**config.mk**
```make
export PLATFORM = ihp-sg13g2
export DESIGN_NAME = aipp_dispatch_lease_scheduler
export DESIGN_NICKNAME = d
export VERILOG_FILES = /design/src/rtl/aipp_sched_pkg.sv /design/src/rtl/aipp_rr_arbiter.sv /design/src/rtl/aipp_dispatch_lease_scheduler.sv
export SDC_FILE = /design/constraint.sdc
export NUM_CORES = 1
export LEC_CHECK = 0
export ABC_AREA = 0
export BUFFER_PORTS_ARGS = -buffer_cell sg13g2_buf_4
export CORE_AREA = 24 24 167 170
export CTS_BUF_LIST = sg13g2_buf_4 sg13g2_buf_8
export DETAILED_ROUTE_END_ITERATION = 8
export DIE_AREA = 0 0 191 194
export PLACE_DENSITY = 0.82
export SETUP_SLACK_MARGIN = 0.4
export SLEW_MARGIN = 10
export SYNTH_ARGS = -nofsm -noshare
export SYNTH_HDL_FRONTEND = slang
export SYNTH_SLANG_ARGS = --single-unit
```
**constraint.sdc**
```tcl
create_clock -name clk_omega -period 5.6 [get_ports clk_omega]
set_input_delay 0.84 -clock clk_omega [delete_from_list [all_inputs] [get_ports clk_omega]]
set_output_delay 0.84 -clock clk_omega [all_outputs]
set_load 0.02 [all_outputs]
```
**src/rtl/aipp_sched_pkg.sv**
```systemverilog
// rtl/aipp_sched_pkg.sv - shared types, defaults and bit-search helpers for the lease scheduler
package aipp_sched_pkg;

  typedef enum logic [1:0] {
    IDLE  = 2'd0,
    RAMP  = 2'd1,
    RUN   = 2'd2,
    DRAIN = 2'd3
  } sched_state_e;

  localparam int DEF_NUM_REQ      = 4;
  localparam int DEF_NUM_CLUSTERS = 16;
  localparam int DEF_RAMP_GAP     = 8;
  localparam int DEF_LEN_W        = 16;
  localparam int MAX_CLUSTERS     = 64;

  function automatic int lowest_set_idx(input logic [MAX_CLUSTERS-1:0] v);
    int idx;
    idx = 0;
    for (int i = MAX_CLUSTERS - 1; i >= 0; i--) begin
      if (v[i]) idx = i;
    end
    return idx;
  endfunction

  function automatic int highest_set_idx(input logic [MAX_CLUSTERS-1:0] v);
    int idx;
    idx = 0;
    for (int i = 0; i < MAX_CLUSTERS; i++) begin
      if (v[i]) idx = i;
    end
    return idx;
  endfunction

endpackage

```
**src/rtl/aipp_rr_arbiter.sv**
```systemverilog
// rtl/aipp_rr_arbiter.sv - round-robin one-hot grant; search starts one past the last winner
module aipp_rr_arbiter #(
  parameter int NUM_REQ = 4
) (
  input  logic                       clk,
  input  logic                       rst_n,
  input  logic [NUM_REQ-1:0]         req,
  input  logic                       enable,
  output logic [NUM_REQ-1:0]         grant,
  output logic [$clog2(NUM_REQ)-1:0] grant_idx
);

  localparam int IDX_W = $clog2(NUM_REQ);

  logic [IDX_W-1:0] ptr;
  logic [IDX_W:0]   cand;
  logic             found;

  always_comb begin
    grant     = '0;
    grant_idx = '0;
    found     = 1'b0;
    cand      = '0;
    for (int off = 0; off < NUM_REQ; off++) begin
      cand = {1'b0, ptr} + (IDX_W+1)'(off);
      if (cand >= (IDX_W+1)'(NUM_REQ)) cand = cand - (IDX_W+1)'(NUM_REQ);
      if (!found && req[cand[IDX_W-1:0]]) begin
        found     = 1'b1;
        grant_idx = cand[IDX_W-1:0];
      end
    end
    if (enable && found) grant[grant_idx] = 1'b1;
  end

  // A granted request always transfers, so the pointer advances on every grant.
  always_ff @(posedge clk or negedge rst_n) begin
    if (!rst_n) begin
      ptr <= '0;
    end else if (enable && found) begin
      ptr <= (grant_idx == IDX_W'(NUM_REQ - 1)) ? '0 : grant_idx + IDX_W'(1);
    end
  end

endmodule

```
**src/rtl/aipp_dispatch_lease_scheduler.sv**
```systemverilog
// rtl/aipp_dispatch_lease_scheduler.sv - grants compute leases and staggers cluster clock enables
module aipp_dispatch_lease_scheduler
  import aipp_sched_pkg::*;
#(
  parameter int NUM_REQ      = DEF_NUM_REQ,
  parameter int NUM_CLUSTERS = DEF_NUM_CLUSTERS,
  parameter int RAMP_GAP     = DEF_RAMP_GAP,
  parameter int LEN_W        = DEF_LEN_W
) (
  input  logic                            clk_omega,
  input  logic                            rst_n,
  input  logic [NUM_REQ-1:0]              req_valid,
  input  logic [NUM_REQ*NUM_CLUSTERS-1:0] req_cluster_mask,
  input  logic [NUM_REQ*LEN_W-1:0]        req_burst_len,
  output logic [NUM_REQ-1:0]              req_ready,
  input  logic                            token_valid,
  input  logic                            token_revoke,
  output logic [NUM_CLUSTERS-1:0]         cluster_clock_en,
  output logic [NUM_CLUSTERS-1:0]         cluster_bias_ctrl,
  output logic                            dispatch_ready,
  output logic [$clog2(NUM_REQ)-1:0]      grant_id,
  output logic                            done_pulse,
  output logic                            abort_pulse
);

  localparam int IDX_W = $clog2(NUM_REQ);
  localparam int GAP_W = (RAMP_GAP > 1) ? $clog2(RAMP_GAP) : 1;
  localparam logic [GAP_W-1:0] GAP_RELOAD = GAP_W'(RAMP_GAP - 1);

  sched_state_e            state, state_nxt;
  logic [NUM_CLUSTERS-1:0] pend, pend_nxt, en_nxt;
  logic [NUM_CLUSTERS-1:0] win_mask, low_bit, high_bit, pend_after, en_cleared;
  logic [LEN_W-1:0]        len_q, len_nxt, run_cnt, run_nxt, win_len;
  logic [GAP_W-1:0]        gap, gap_nxt;
  logic [IDX_W-1:0]        grant_idx, grant_id_nxt;
  logic                    dr_nxt, done_nxt, abort_nxt, abort_flag, abort_flag_nxt;
  logic                    arb_enable, accept, token_bad;

  // Pulse cycles are kept grant-free so the CP sees completion before re-arbitration.
  assign arb_enable = rst_n && (state == IDLE) && token_valid && !token_revoke
                      && !done_pulse && !abort_pulse;
  assign accept     = |req_ready;
  assign token_bad  = !token_valid || token_revoke;

  aipp_rr_arbiter #(.NUM_REQ(NUM_REQ)) u_arb (
    .clk       (clk_omega),
    .rst_n     (rst_n),
    .req       (req_valid),
    .enable    (arb_enable),
    .grant     (req_ready),
    .grant_idx (grant_idx)
  );

  always_comb begin
    win_mask = '0;
    win_len  = '0;
    for (int i = 0; i < NUM_REQ; i++) begin
      if (req_ready[i]) begin
        win_mask = req_cluster_mask[i*NUM_CLUSTERS +: NUM_CLUSTERS];
        win_len  = req_burst_len[i*LEN_W +: LEN_W];
      end
    end
  end

  assign low_bit    = NUM_CLUSTERS'(1) << lowest_set_idx(MAX_CLUSTERS'(pend));
  assign high_bit   = NUM_CLUSTERS'(1) << highest_set_idx(MAX_CLUSTERS'(cluster_clock_en));
  assign pend_after = pend & ~low_bit;
  assign en_cleared = cluster_clock_en & ~high_bit;

  always_comb begin
    state_nxt      = state;
    pend_nxt       = pend;
    len_nxt        = len_q;
    run_nxt        = run_cnt;
    gap_nxt        = gap;
    en_nxt         = cluster_clock_en;
    dr_nxt         = dispatch_ready;
    grant_id_nxt   = grant_id;
    abort_flag_nxt = abort_flag;
    done_nxt       = 1'b0;
    abort_nxt      = 1'b0;
    case (state)
      IDLE: begin
        if (accept) begin
          pend_nxt       = win_mask;
          len_nxt        = win_len;
          grant_id_nxt   = grant_idx;
          gap_nxt        = '0;
          abort_flag_nxt = 1'b0;
          state_nxt      = RAMP;
        end
      end
      RAMP: begin
        if (token_bad) begin
          state_nxt      = DRAIN;
          gap_nxt        = '0;
          abort_flag_nxt = 1'b1;
          pend_nxt       = '0;
          dr_nxt         = 1'b0;
        end else if (pend == '0) begin
          state_nxt = IDLE;
          done_nxt  = 1'b1;
        end else if (gap == '0) begin
          en_nxt   = cluster_clock_en | low_bit;
          pend_nxt = pend_after;
          gap_nxt  = GAP_RELOAD;
          if (pend_after == '0) begin
            state_nxt = RUN;
            dr_nxt    = 1'b1;
            run_nxt   = (len_q == '0) ? LEN_W'(1) : len_q;
          end
        end else begin
          gap_nxt = gap - GAP_W'(1);
        end
      end
      RUN: begin
        if (token_bad) begin
          state_nxt      = DRAIN;
          gap_nxt        = '0;
          abort_flag_nxt = 1'b1;
          pend_nxt       = '0;
          dr_nxt         = 1'b0;
        end else if (run_cnt == LEN_W'(1)) begin
          state_nxt = DRAIN;
          dr_nxt    = 1'b0;
          gap_nxt   = '0;
        end else begin
          run_nxt = run_cnt - LEN_W'(1);
        end
      end
      DRAIN: begin
        // An abort before any enable reaches here with nothing to clear and finishes at once.
        if (gap == '0) begin
          en_nxt  = en_cleared;
          gap_nxt = GAP_RELOAD;
          if (en_cleared == '0) begin
            state_nxt = IDLE;
            done_nxt  = !abort_flag;
            abort_nxt = abort_flag;
          end
        end else begin
          gap_nxt = gap - GAP_W'(1);
        end
      end
      default: state_nxt = IDLE;
    endcase
  end

  always_ff @(posedge clk_omega or negedge rst_n) begin
    if (!rst_n) begin
      state             <= IDLE;
      pend              <= '0;
      len_q             <= '0;
      run_cnt           <= '0;
      gap               <= '0;
      cluster_clock_en  <= '0;
      cluster_bias_ctrl <= '1;
      dispatch_ready    <= 1'b0;
      grant_id          <= '0;
      done_pulse        <= 1'b0;
      abort_pulse       <= 1'b0;
      abort_flag        <= 1'b0;
    end else begin
      state             <= state_nxt;
      pend              <= pend_nxt;
      len_q             <= len_nxt;
      run_cnt           <= run_nxt;
      gap               <= gap_nxt;
      cluster_clock_en  <= en_nxt;
      cluster_bias_ctrl <= ~en_nxt;
      dispatch_ready    <= dr_nxt;
      grant_id          <= grant_id_nxt;
      done_pulse        <= done_nxt;
      abort_pulse       <= abort_nxt;
      abort_flag        <= abort_flag_nxt;
    end
  end

endmodule
```
==> metrics.txt, run 1 <==
# TYPE chip_impl_metric gauge
chip_impl_info{name="synth_top_cells_by_count",value="dfrbpq_1 (93), o21ai_1 (78), nand2_1 (62)"} 1
chip_impl_metric{name="final.setup.worst_slack",unit="ns"} 2.67
chip_impl_metric{name="per_cell_via_count_in_the_routed_design",unit=""} 6.68
chip_impl_metric{name="dpl_worst_slack",unit="ns"} 2.66
chip_impl_metric{name="cts_hold_repair.buffers",unit=""} 0
chip_impl_info{name="worst_setup_path_end_kind",value="primary output"} 1
chip_impl_metric{name="final-seq-area",unit="um^2"} 4560
chip_impl_metric{name="yosys.cell_types.count",unit=""} 35
chip_impl_metric{name="finalSetupTns",unit="ns"} 0
chip_impl_metric{name="post_synthesis_average_cell_area",unit="um^2"} 15.7
chip_impl_metric{name="final-hold-violation-count",unit=""} 0
chip_impl_metric{name="area.growth.synth_to_final",unit="%"} 25.4
chip_impl_metric{name="fanout_violations",unit=""} 1
chip_impl_metric{name="slew_violations",unit=""} 0
chip_impl_metric{name="synth-compound-area-share",unit="%"} 16.1
chip_impl_info{name="failed_checks",value="fanout limit"} 1
chip_impl_info{name="critical_path_class",value="in -> out"} 1
chip_impl_metric{name="antenna_left",unit=""} 0
chip_impl_metric{name="worst_slew_margin_rel",unit="%"} 79.6
chip_impl_info{name="synth_comb_area_leader",value="simple AND/OR/NAND/NOR gates"} 1
chip_impl_metric{name="start_util",unit="%"} 55.5
chip_impl_metric{name="grt_util_all_layers",unit="%"} 10.0
chip_impl_metric{name="grt_first_pass_wirelength",unit="mm"} 42.2
chip_impl_info{name="netlist.top_cell.by_area",value="dfrbpq_1"} 1
chip_impl_metric{name="synth_simple_gate_area_share",unit="%"} 22.4
chip_impl_metric{name="report.final.setup_viol",unit=""} 0
chip_impl_metric{name="power_density",unit="nW/um^2"} 136
chip_impl_metric{name="post_synth_inst_count",unit=""} 704
chip_impl_metric{name="syn_nets",unit=""} 840
chip_impl_info{name="run_status",value="finished, violations left"} 1
chip_impl_metric{name="insertion_delay",unit="ns"} 0.23
chip_impl_info{name="yosys_most_used_dff",value="dfrbpq_1"} 1
chip_impl_metric{name="synthDominantCellAreaShare",unit="%"} 41.1
chip_impl_metric{name="yosys_warnings",unit=""} 1
chip_impl_info{name="cp-start-kind",value="input port"} 1
chip_impl_metric{name="final.period_utilization",unit="%"} 52.4
chip_impl_metric{name="area_of_the_multi_input_gates",unit="um^2"} 5640
chip_impl_metric{name="cts-buffers-inserted",unit=""} 17
chip_impl_metric{name="synth_sequential_area_ratio",unit="%"} 41.1
chip_impl_metric{name="max_freq",unit="GHz"} 0.341
chip_impl_metric{name="vias_in_the_first_global_route",unit=""} 6093
chip_impl_info{name="ys_top_cells_by_area",value="dfrbpq_1 (41%), mux4_1 (9.6%), o21ai_1 (6.4%)"} 1
chip_impl_metric{name="placementRows",unit=""} 37
chip_impl_metric{name="timing_worst_slew_pin_value",unit="ns"} 0.510
chip_impl_metric{name="synth.area.mux_share",unit="%"} 12.3
chip_impl_metric{name="critical_path_peak_fanout",unit=""} 8
chip_impl_metric{name="first_pass_iters",unit=""} 5
chip_impl_info{name="tritoncts_clock_tree",value="built"} 1
chip_impl_metric{name="synth-xor-area-share",unit="%"} 0.131
chip_impl_metric{name="clkSlewWorstSetupHoldPaths",unit="ns"} 0.03
chip_impl_metric{name="insertedDiodeCount",unit=""} 0
chip_impl_metric{name="die_x",unit="um"} 191
chip_impl_metric{name="total_power",unit="mW"} 1.89
chip_impl_metric{name="cts_max_level",unit=""} 4
chip_impl_metric{name="die_height",unit="um"} 194
chip_impl_metric{name="synth-seq-cells",unit=""} 93
chip_impl_metric{name="final_nets",unit=""} 1034
chip_impl_metric{name="post_route_minimum_period",unit="ns"} 2.93
chip_impl_metric{name="well_tap_count",unit=""} 0
chip_impl_metric{name="vias",unit=""} 6009
chip_impl_metric{name="antenna_found_initial",unit=""} 0
chip_impl_metric{name="cts_num_sinks",unit=""} 93
chip_impl_metric{name="drc_errors",unit=""} 0
chip_impl_metric{name="cp.arrival",unit="ns"} 2.09
chip_impl_metric{name="layout-drive-gt1-share",unit="%"} 22.7
chip_impl_info{name="hold_removal_path_class",value="reg -> reg"} 1
chip_impl_metric{name="timing.clock.skew",unit="ns"} 0.00543
chip_impl_metric{name="wire_per_inst",unit="um"} 30.8
chip_impl_metric{name="post-cts-setup-buffers",unit=""} 0
chip_impl_info{name="synth.most_common_cell",value="dfrbpq_1"} 1
chip_impl_metric{name="core-area",unit="um^2"} 19900
chip_impl_metric{name="post_cts_resize_count",unit=""} 0
chip_impl_metric{name="routabilityCongestion",unit=""} 0.617
chip_impl_metric{name="vdd_drop_max",unit="V"} 0.00192
chip_impl_metric{name="globalRoute.totalOverflow",unit=""} 0
chip_impl_metric{name="worst_ep_required_time",unit="ns"} 4.76
chip_impl_metric{name="fillCellCount",unit=""} 933
chip_impl_metric{name="power.static_leakage",unit="nW"} 484
chip_impl_metric{name="drc_marker_count_from_the_first_detailed_route_iteration",unit=""} 597
chip_impl_info{name="grt_setup_unrepaired",value="no"} 1
chip_impl_metric{name="die_footprint",unit="um^2"} 37100
chip_impl_metric{name="port_buffer_cells",unit=""} 176
chip_impl_metric{name="place.detailed.hpwl",unit="mm"} 23.2
chip_impl_metric{name="post_synthesis_cell_area",unit="um^2"} 11100
chip_impl_metric{name="floorplan.io_pins",unit=""} 177
chip_impl_metric{name="timing.max_cap.violations",unit=""} 0
chip_impl_metric{name="largest_net_degree_at_the_start_of_global_routing",unit=""} 17
chip_impl_metric{name="cts.path.max_buffers",unit=""} 2
chip_impl_metric{name="finalWirelength",unit="mm"} 27.7
chip_impl_info{name="clockRootBuffer",value="buf_8"} 1
[report_power, final]
part / switching [mW] / total (mW) / internal, mW
Sequential: 0.0458 / 1.05 / 1.00
Combinational: 0.252 / 0.456 / 0.204
Clock: 0.161 / 0.384 / 0.223
Total: 0.459 / 1.89 / 1.43
[path summary, 6_finish.rpt]
path | slack [ns] | depth (start not counted) | endpoint | startpoint
worst max-delay path | 2.67 | 6 | req_ready[2] | token_valid
worst min-delay path | 0.28 | 1 | abort_pulse$_DFF_PN0_ | abort_flag$_DFFE_PN0P_
worst max register to register | 3.29 | 10 | run_cnt[13]$_DFFE_PN0P_ | pend[15]$_DFFE_PN0P_
worst min register to register | 0.28 | 1 | abort_pulse$_DFF_PN0_ | abort_flag$_DFFE_PN0P_
max in group asynchronous | 3.61 | 6 | run_cnt[13]$_DFFE_PN0P_ | rst_n
min in group asynchronous | 1.05 | 2 | pend[11]$_DFFE_PN0P_ | rst_n
[kinds of logic (layout without fill, tap and decap cells)]
| group | after synthesis | after routing |
|---|---|---|
| multiplexers | 44 | 44 |
| XOR/XNOR | 1 | 1 |
| flip-flops | 93 | 93 |
| buffers and inverters | 115 | 310 |
| AND/OR/NAND/NOR | 274 | 274 |
| AO/OA/AOI/OAI | 177 | 177 |
[through the flow]
stage | cell area (um^2) | std cells | util (%) | hold slack (ns)
floorplan | 11100 | 704 | - | 0.254
global placement | 13500 | 879 | 67.6 | 0.262
detailed placement | 13500 | 879 | 67.6 | 0.265
CTS | 13900 | 899 | 69.7 | 0.281
global route | 13900 | 899 | 69.7 | 0.298
finish | 13900 | 899 | 69.7 | 0.278
[layout by cell type (no fill, tap or decap), types with 6 or more instances in the layout]
master,synthesis,final
dfrbpq_1,93,93
nor4_1,13,13
buf_4,8,176
nand2b_1,21,21
mux4_1,28,28
nand3_1,24,24
a221oi_1,6,6
buf_8,3,17
mux2_1,16,16
inv_1,61,64
nor3_1,15,15
or2_1,20,20
nor2b_1,11,11
a21oi_1,36,36
buf_1,39,53
a22oi_1,36,36
nand4_1,21,21
a21o_1,17,17
nor2_1,51,51
or4_1,8,8
o21ai_1,78,78
and2_1,11,11
nand2_1,62,62
[metal layers]
metal   vias up  track usage [%]  wire, um
Metal3      271             17.7     14200
Metal1     2995                -         -
Metal5        -                0        58
Metal4       11            0.147      1370
Metal2     2732             22.8     12100
[layout make-up]
| cell class | instances | area share (%) |
|---|---|---|
| sequential | 93 | 32.8 |
| multi-input combinational | 496 | 40.6 |
| timing repair buffer | 229 | 21.2 |
| inverter | 61 | 2.39 |
| clock inverter | 3 | 0.118 |
| clock buffer | 17 | 2.89 |
[state kept, by name, summed over array words and instances (netlist names)]
| register | flops |
|---|---|
| pend | 16 |
| grant_id | 2 |
| abort_flag | 1 |
| dispatch_ready | 1 |
| cluster_bias_ctrl | 16 |
| done_pulse | 1 |
| run_cnt | 16 |
| state | 2 |
| gap | 3 |
| len_q | 16 |
| u_arb.ptr | 2 |
| cluster_clock_en | 16 |
| abort_pulse | 1 |
[worst max-delay path, stage by stage]
cell     delay (ns)
buf_4          0.07
nor2b_1        0.27
nand4_1        0.20
or2_1          0.23
nor3_1         0.28
buf_4          0.20
Note: power is estimated with default switching activity, not from simulation.
==> inputs of run 2 (changes only) <==
- CORE_AREA: 24 24 167 170 -> 24 24 174 177
- DIE_AREA: 0 0 191 194 -> 0 0 198 201
- PLACE_DENSITY: 0.82 -> 0.79
- clock period: 5.6 -> 2.6 ns (I/O delays scaled with it)
==> run 2 against run 1 <==
Compared with the run above: the run still ends with fanout limit unresolved; sequential share of layout area is 0.38 points lower; critical path type is now reg -> reg; highest routed layer unchanged; global-route usage shrank 0.65 points; critical path depth rose by 5; register-to-register slack lost 2.8 ns.
==> metrics.txt, run 2 (synthesis gave the netlist of run 1 again) <==
# TYPE chip_impl_metric gauge
chip_impl_metric{name="cts_max_level",unit=""} 4
chip_impl_info{name="hold_removal_path_class",value="reg -> reg"} 1
chip_impl_metric{name="antenna_left",unit=""} 0
chip_impl_metric{name="layout-drive-gt1-share",unit="%"} 23.4
chip_impl_metric{name="report.final.setup_viol",unit=""} 0
chip_impl_info{name="clockRootBuffer",value="buf_8"} 1
chip_impl_metric{name="power_density",unit="nW/um^2"} 291
chip_impl_info{name="mostFrequentLayoutCell",value="buf_4"} 1
chip_impl_info{name="critical_path_class",value="reg -> reg"} 1
chip_impl_metric{name="cts_num_sinks",unit=""} 93
chip_impl_info{name="worst_setup_path_end_kind",value="flip-flop"} 1
chip_impl_info{name="grt_setup_unrepaired",value="no"} 1
chip_impl_metric{name="place.detailed.hpwl",unit="mm"} 23.3
chip_impl_metric{name="finalSetupTns",unit="ns"} 0
chip_impl_info{name="topRoutingLayerUsed",value="Metal5"} 1
chip_impl_metric{name="pwr-share-clk",unit="%"} 20.5
chip_impl_info{name="tritoncts_clock_tree",value="built"} 1
chip_impl_metric{name="vias_in_the_first_global_route",unit=""} 6173
chip_impl_metric{name="final-hold-violation-count",unit=""} 0
chip_impl_metric{name="cts.path.max_buffers",unit=""} 2
chip_impl_metric{name="wire_per_inst",unit="um"} 30.9
chip_impl_metric{name="largest_net_degree_at_the_start_of_global_routing",unit=""} 17
chip_impl_info{name="crit_path_cell_trace",value="or4_1, nor2_2, nand4_1, buf_2, nand2b_1, o21ai_1, and4_1, and2_1, buf_1, nand4_1, nand3_1"} 1
chip_impl_metric{name="power.static_leakage",unit="nW"} 604
chip_impl_info{name="cp-start-kind",value="flip-flop"} 1
chip_impl_metric{name="p_seq_share",unit="%"} 55.3
chip_impl_metric{name="critical_path_peak_fanout",unit=""} 8
chip_impl_metric{name="core-area",unit="um^2"} 22100
chip_impl_metric{name="post_route_minimum_period",unit="ns"} 2.09
chip_impl_metric{name="cts-buffers-inserted",unit=""} 17
chip_impl_info{name="cell_with_the_most_instances_on_the_worst_path",value="nand4_1"} 1
chip_impl_metric{name="slew_violations",unit=""} 0
chip_impl_metric{name="grt_first_pass_wirelength",unit="mm"} 42.8
chip_impl_metric{name="routabilityCongestion",unit=""} 0.611
chip_impl_metric{name="vias",unit=""} 6162
chip_impl_metric{name="die_footprint",unit="um^2"} 39800
chip_impl_metric{name="worst_slew_margin_rel",unit="%"} 78.3
chip_impl_metric{name="switching_power",unit="mW"} 1.01
chip_impl_metric{name="grt_util_all_layers",unit="%"} 9.39
chip_impl_metric{name="final_nets",unit=""} 1053
chip_impl_info{name="failed_checks",value="fanout limit"} 1
chip_impl_metric{name="timing.max_cap.violations",unit=""} 0
chip_impl_metric{name="worst_ep_required_time",unit="ns"} 2.71
chip_impl_info{name="run_status",value="finished, violations left"} 1
chip_impl_metric{name="max_freq",unit="GHz"} 0.478
chip_impl_metric{name="final.setup.worst_slack",unit="ns"} 0.510
chip_impl_metric{name="start_util",unit="%"} 50.2
chip_impl_metric{name="metal4WireLength",unit="mm"} 1.40
chip_impl_metric{name="netSwitchingFraction",unit="%"} 24.8
chip_impl_metric{name="antenna_found_initial",unit=""} 0
chip_impl_metric{name="timing_worst_slew_pin_value",unit="ns"} 0.545
chip_impl_metric{name="finalWirelength",unit="mm"} 28.3
chip_impl_metric{name="p_comb_share",unit="%"} 24.2
chip_impl_metric{name="well_tap_count",unit=""} 0
chip_impl_metric{name="die_x",unit="um"} 198
chip_impl_metric{name="insertedDiodeCount",unit=""} 0
chip_impl_metric{name="first_pass_iters",unit=""} 4
chip_impl_metric{name="clkSlewWorstSetupHoldPaths",unit="ns"} 0.03
chip_impl_metric{name="area.growth.synth_to_final",unit="%"} 26.9
chip_impl_metric{name="metal3RoutedLength",unit="mm"} 14.2
chip_impl_info{name="crit_slowest_cell",value="or4_1"} 1
chip_impl_metric{name="drc_marker_count_from_the_first_detailed_route_iteration",unit=""} 380
chip_impl_metric{name="vdd_drop_max",unit="V"} 0.00666
chip_impl_metric{name="wl_metal2",unit="mm"} 12.7
chip_impl_metric{name="final.period_utilization",unit="%"} 80.4
chip_impl_info{name="critPathLaunch",value="pend[3]$_DFFE_PN0P_"} 1
chip_impl_info{name="holdCritStartpoint",value="abort_flag$_DFFE_PN0P_"} 1
chip_impl_info{name="final_cell_mix",value="buf_4 (176), dfrbpq_1 (93), o21ai_1 (78)"} 1
chip_impl_metric{name="port_buffer_cells",unit=""} 176
chip_impl_metric{name="floorplan.io_pins",unit=""} 177
chip_impl_metric{name="dpl_worst_slack",unit="ns"} 0.426
chip_impl_metric{name="timing.clock.skew",unit="ns"} 0.00667
chip_impl_metric{name="max_stage_delay",unit="ns"} 0.32
chip_impl_metric{name="fanout_violations",unit=""} 1
chip_impl_metric{name="cp.arrival",unit="ns"} 2.20
chip_impl_metric{name="cell_int_power",unit="mW"} 3.08
chip_impl_metric{name="die_height",unit="um"} 201
chip_impl_info{name="r2r_start",value="pend[3]$_DFFE_PN0P_"} 1
chip_impl_metric{name="drc_errors",unit=""} 0
chip_impl_metric{name="globalRoute.totalOverflow",unit=""} 0
chip_impl_metric{name="insertion_delay",unit="ns"} 0.23
chip_impl_metric{name="per_cell_via_count_in_the_routed_design",unit=""} 6.71
chip_impl_metric{name="placementRows",unit=""} 39
-- run 2: area by class of cell --
cell class                      count  area [um^2]
Multi-Input combinational cell    496         5650
Timing Repair Buffer              248         3100
Sequential cell                    93         4560
Fill cell                        1097         8030
Clock inverter                      3         16.3
Inverter                           61          332
Clock buffer                       17          401
-- run 2: final timing paths --
check	cells after the start	slack, ns	end
worst max-delay path	11	0.51	run_cnt[14]$_DFFE_PN0P_
worst min-delay path	1	0.28	abort_pulse$_DFF_PN0_
worst max register to register	11	0.51	run_cnt[14]$_DFFE_PN0P_
worst min register to register	1	0.28	abort_pulse$_DFF_PN0_
max in group asynchronous	6	1.13	cluster_bias_ctrl[0]$_DFF_PN1_
min in group asynchronous	1	0.34	pend[9]$_DFFE_PN0P_
-- run 2: critical path: cells and delay by family (launching register included) --
| kind | cells | cell delay [ns] |
|---|---|---|
| buffers and inverters | 2 | 0.29 |
| AO/OA/AOI/OAI | 1 | 0.18 |
| AND/OR/NAND/NOR | 8 | 1.24 |
| flip-flops | 1 | 0.24 |
-- run 2: power by group through the flow --
stage	clock network (mW)	logic [mW]	registers, mW
floorplan	0	0.605	2.26
CTS	0.856	0.977	2.26
finish	0.840	0.991	2.26
detailed placement	0	0.972	2.28
global route	0.915	1.08	2.28
global placement	0	0.947	2.27
-- run 2: metrics by stage --
stage | area (um^2) | hold slack, ns | power (mW) | std cells | util, %
2_1_floorplan | 11100 | 0.254 | 2.86 | 704 | -
3_3_place_gp | 13500 | 0.261 | 3.22 | 884 | 61.2
3_5_place_dp | 13500 | 0.266 | 3.25 | 884 | 61.2
4_1_cts | 13900 | 0.272 | 4.09 | 904 | 63.1
5_1_grt | 14100 | 0.298 | 4.28 | 918 | 63.7
6_report | 14100 | 0.277 | 4.09 | 918 | 63.7
-- run 2: metal layers --
layer | global-route usage, % | vias up
Metal3 | 16.7 | 267
Metal5 | 0 | -
Metal4 | 0.295 | 8
Metal1 | - | 3035
Metal2 | 21.0 | 2852
-- run 2: what timing repair did --
item / in CTS / in global routing
setup buffers: 0 / 14
resized for setup: 0 / 4
hold buffers: 0 / 0
setup endpoints to repair: 0 / 17
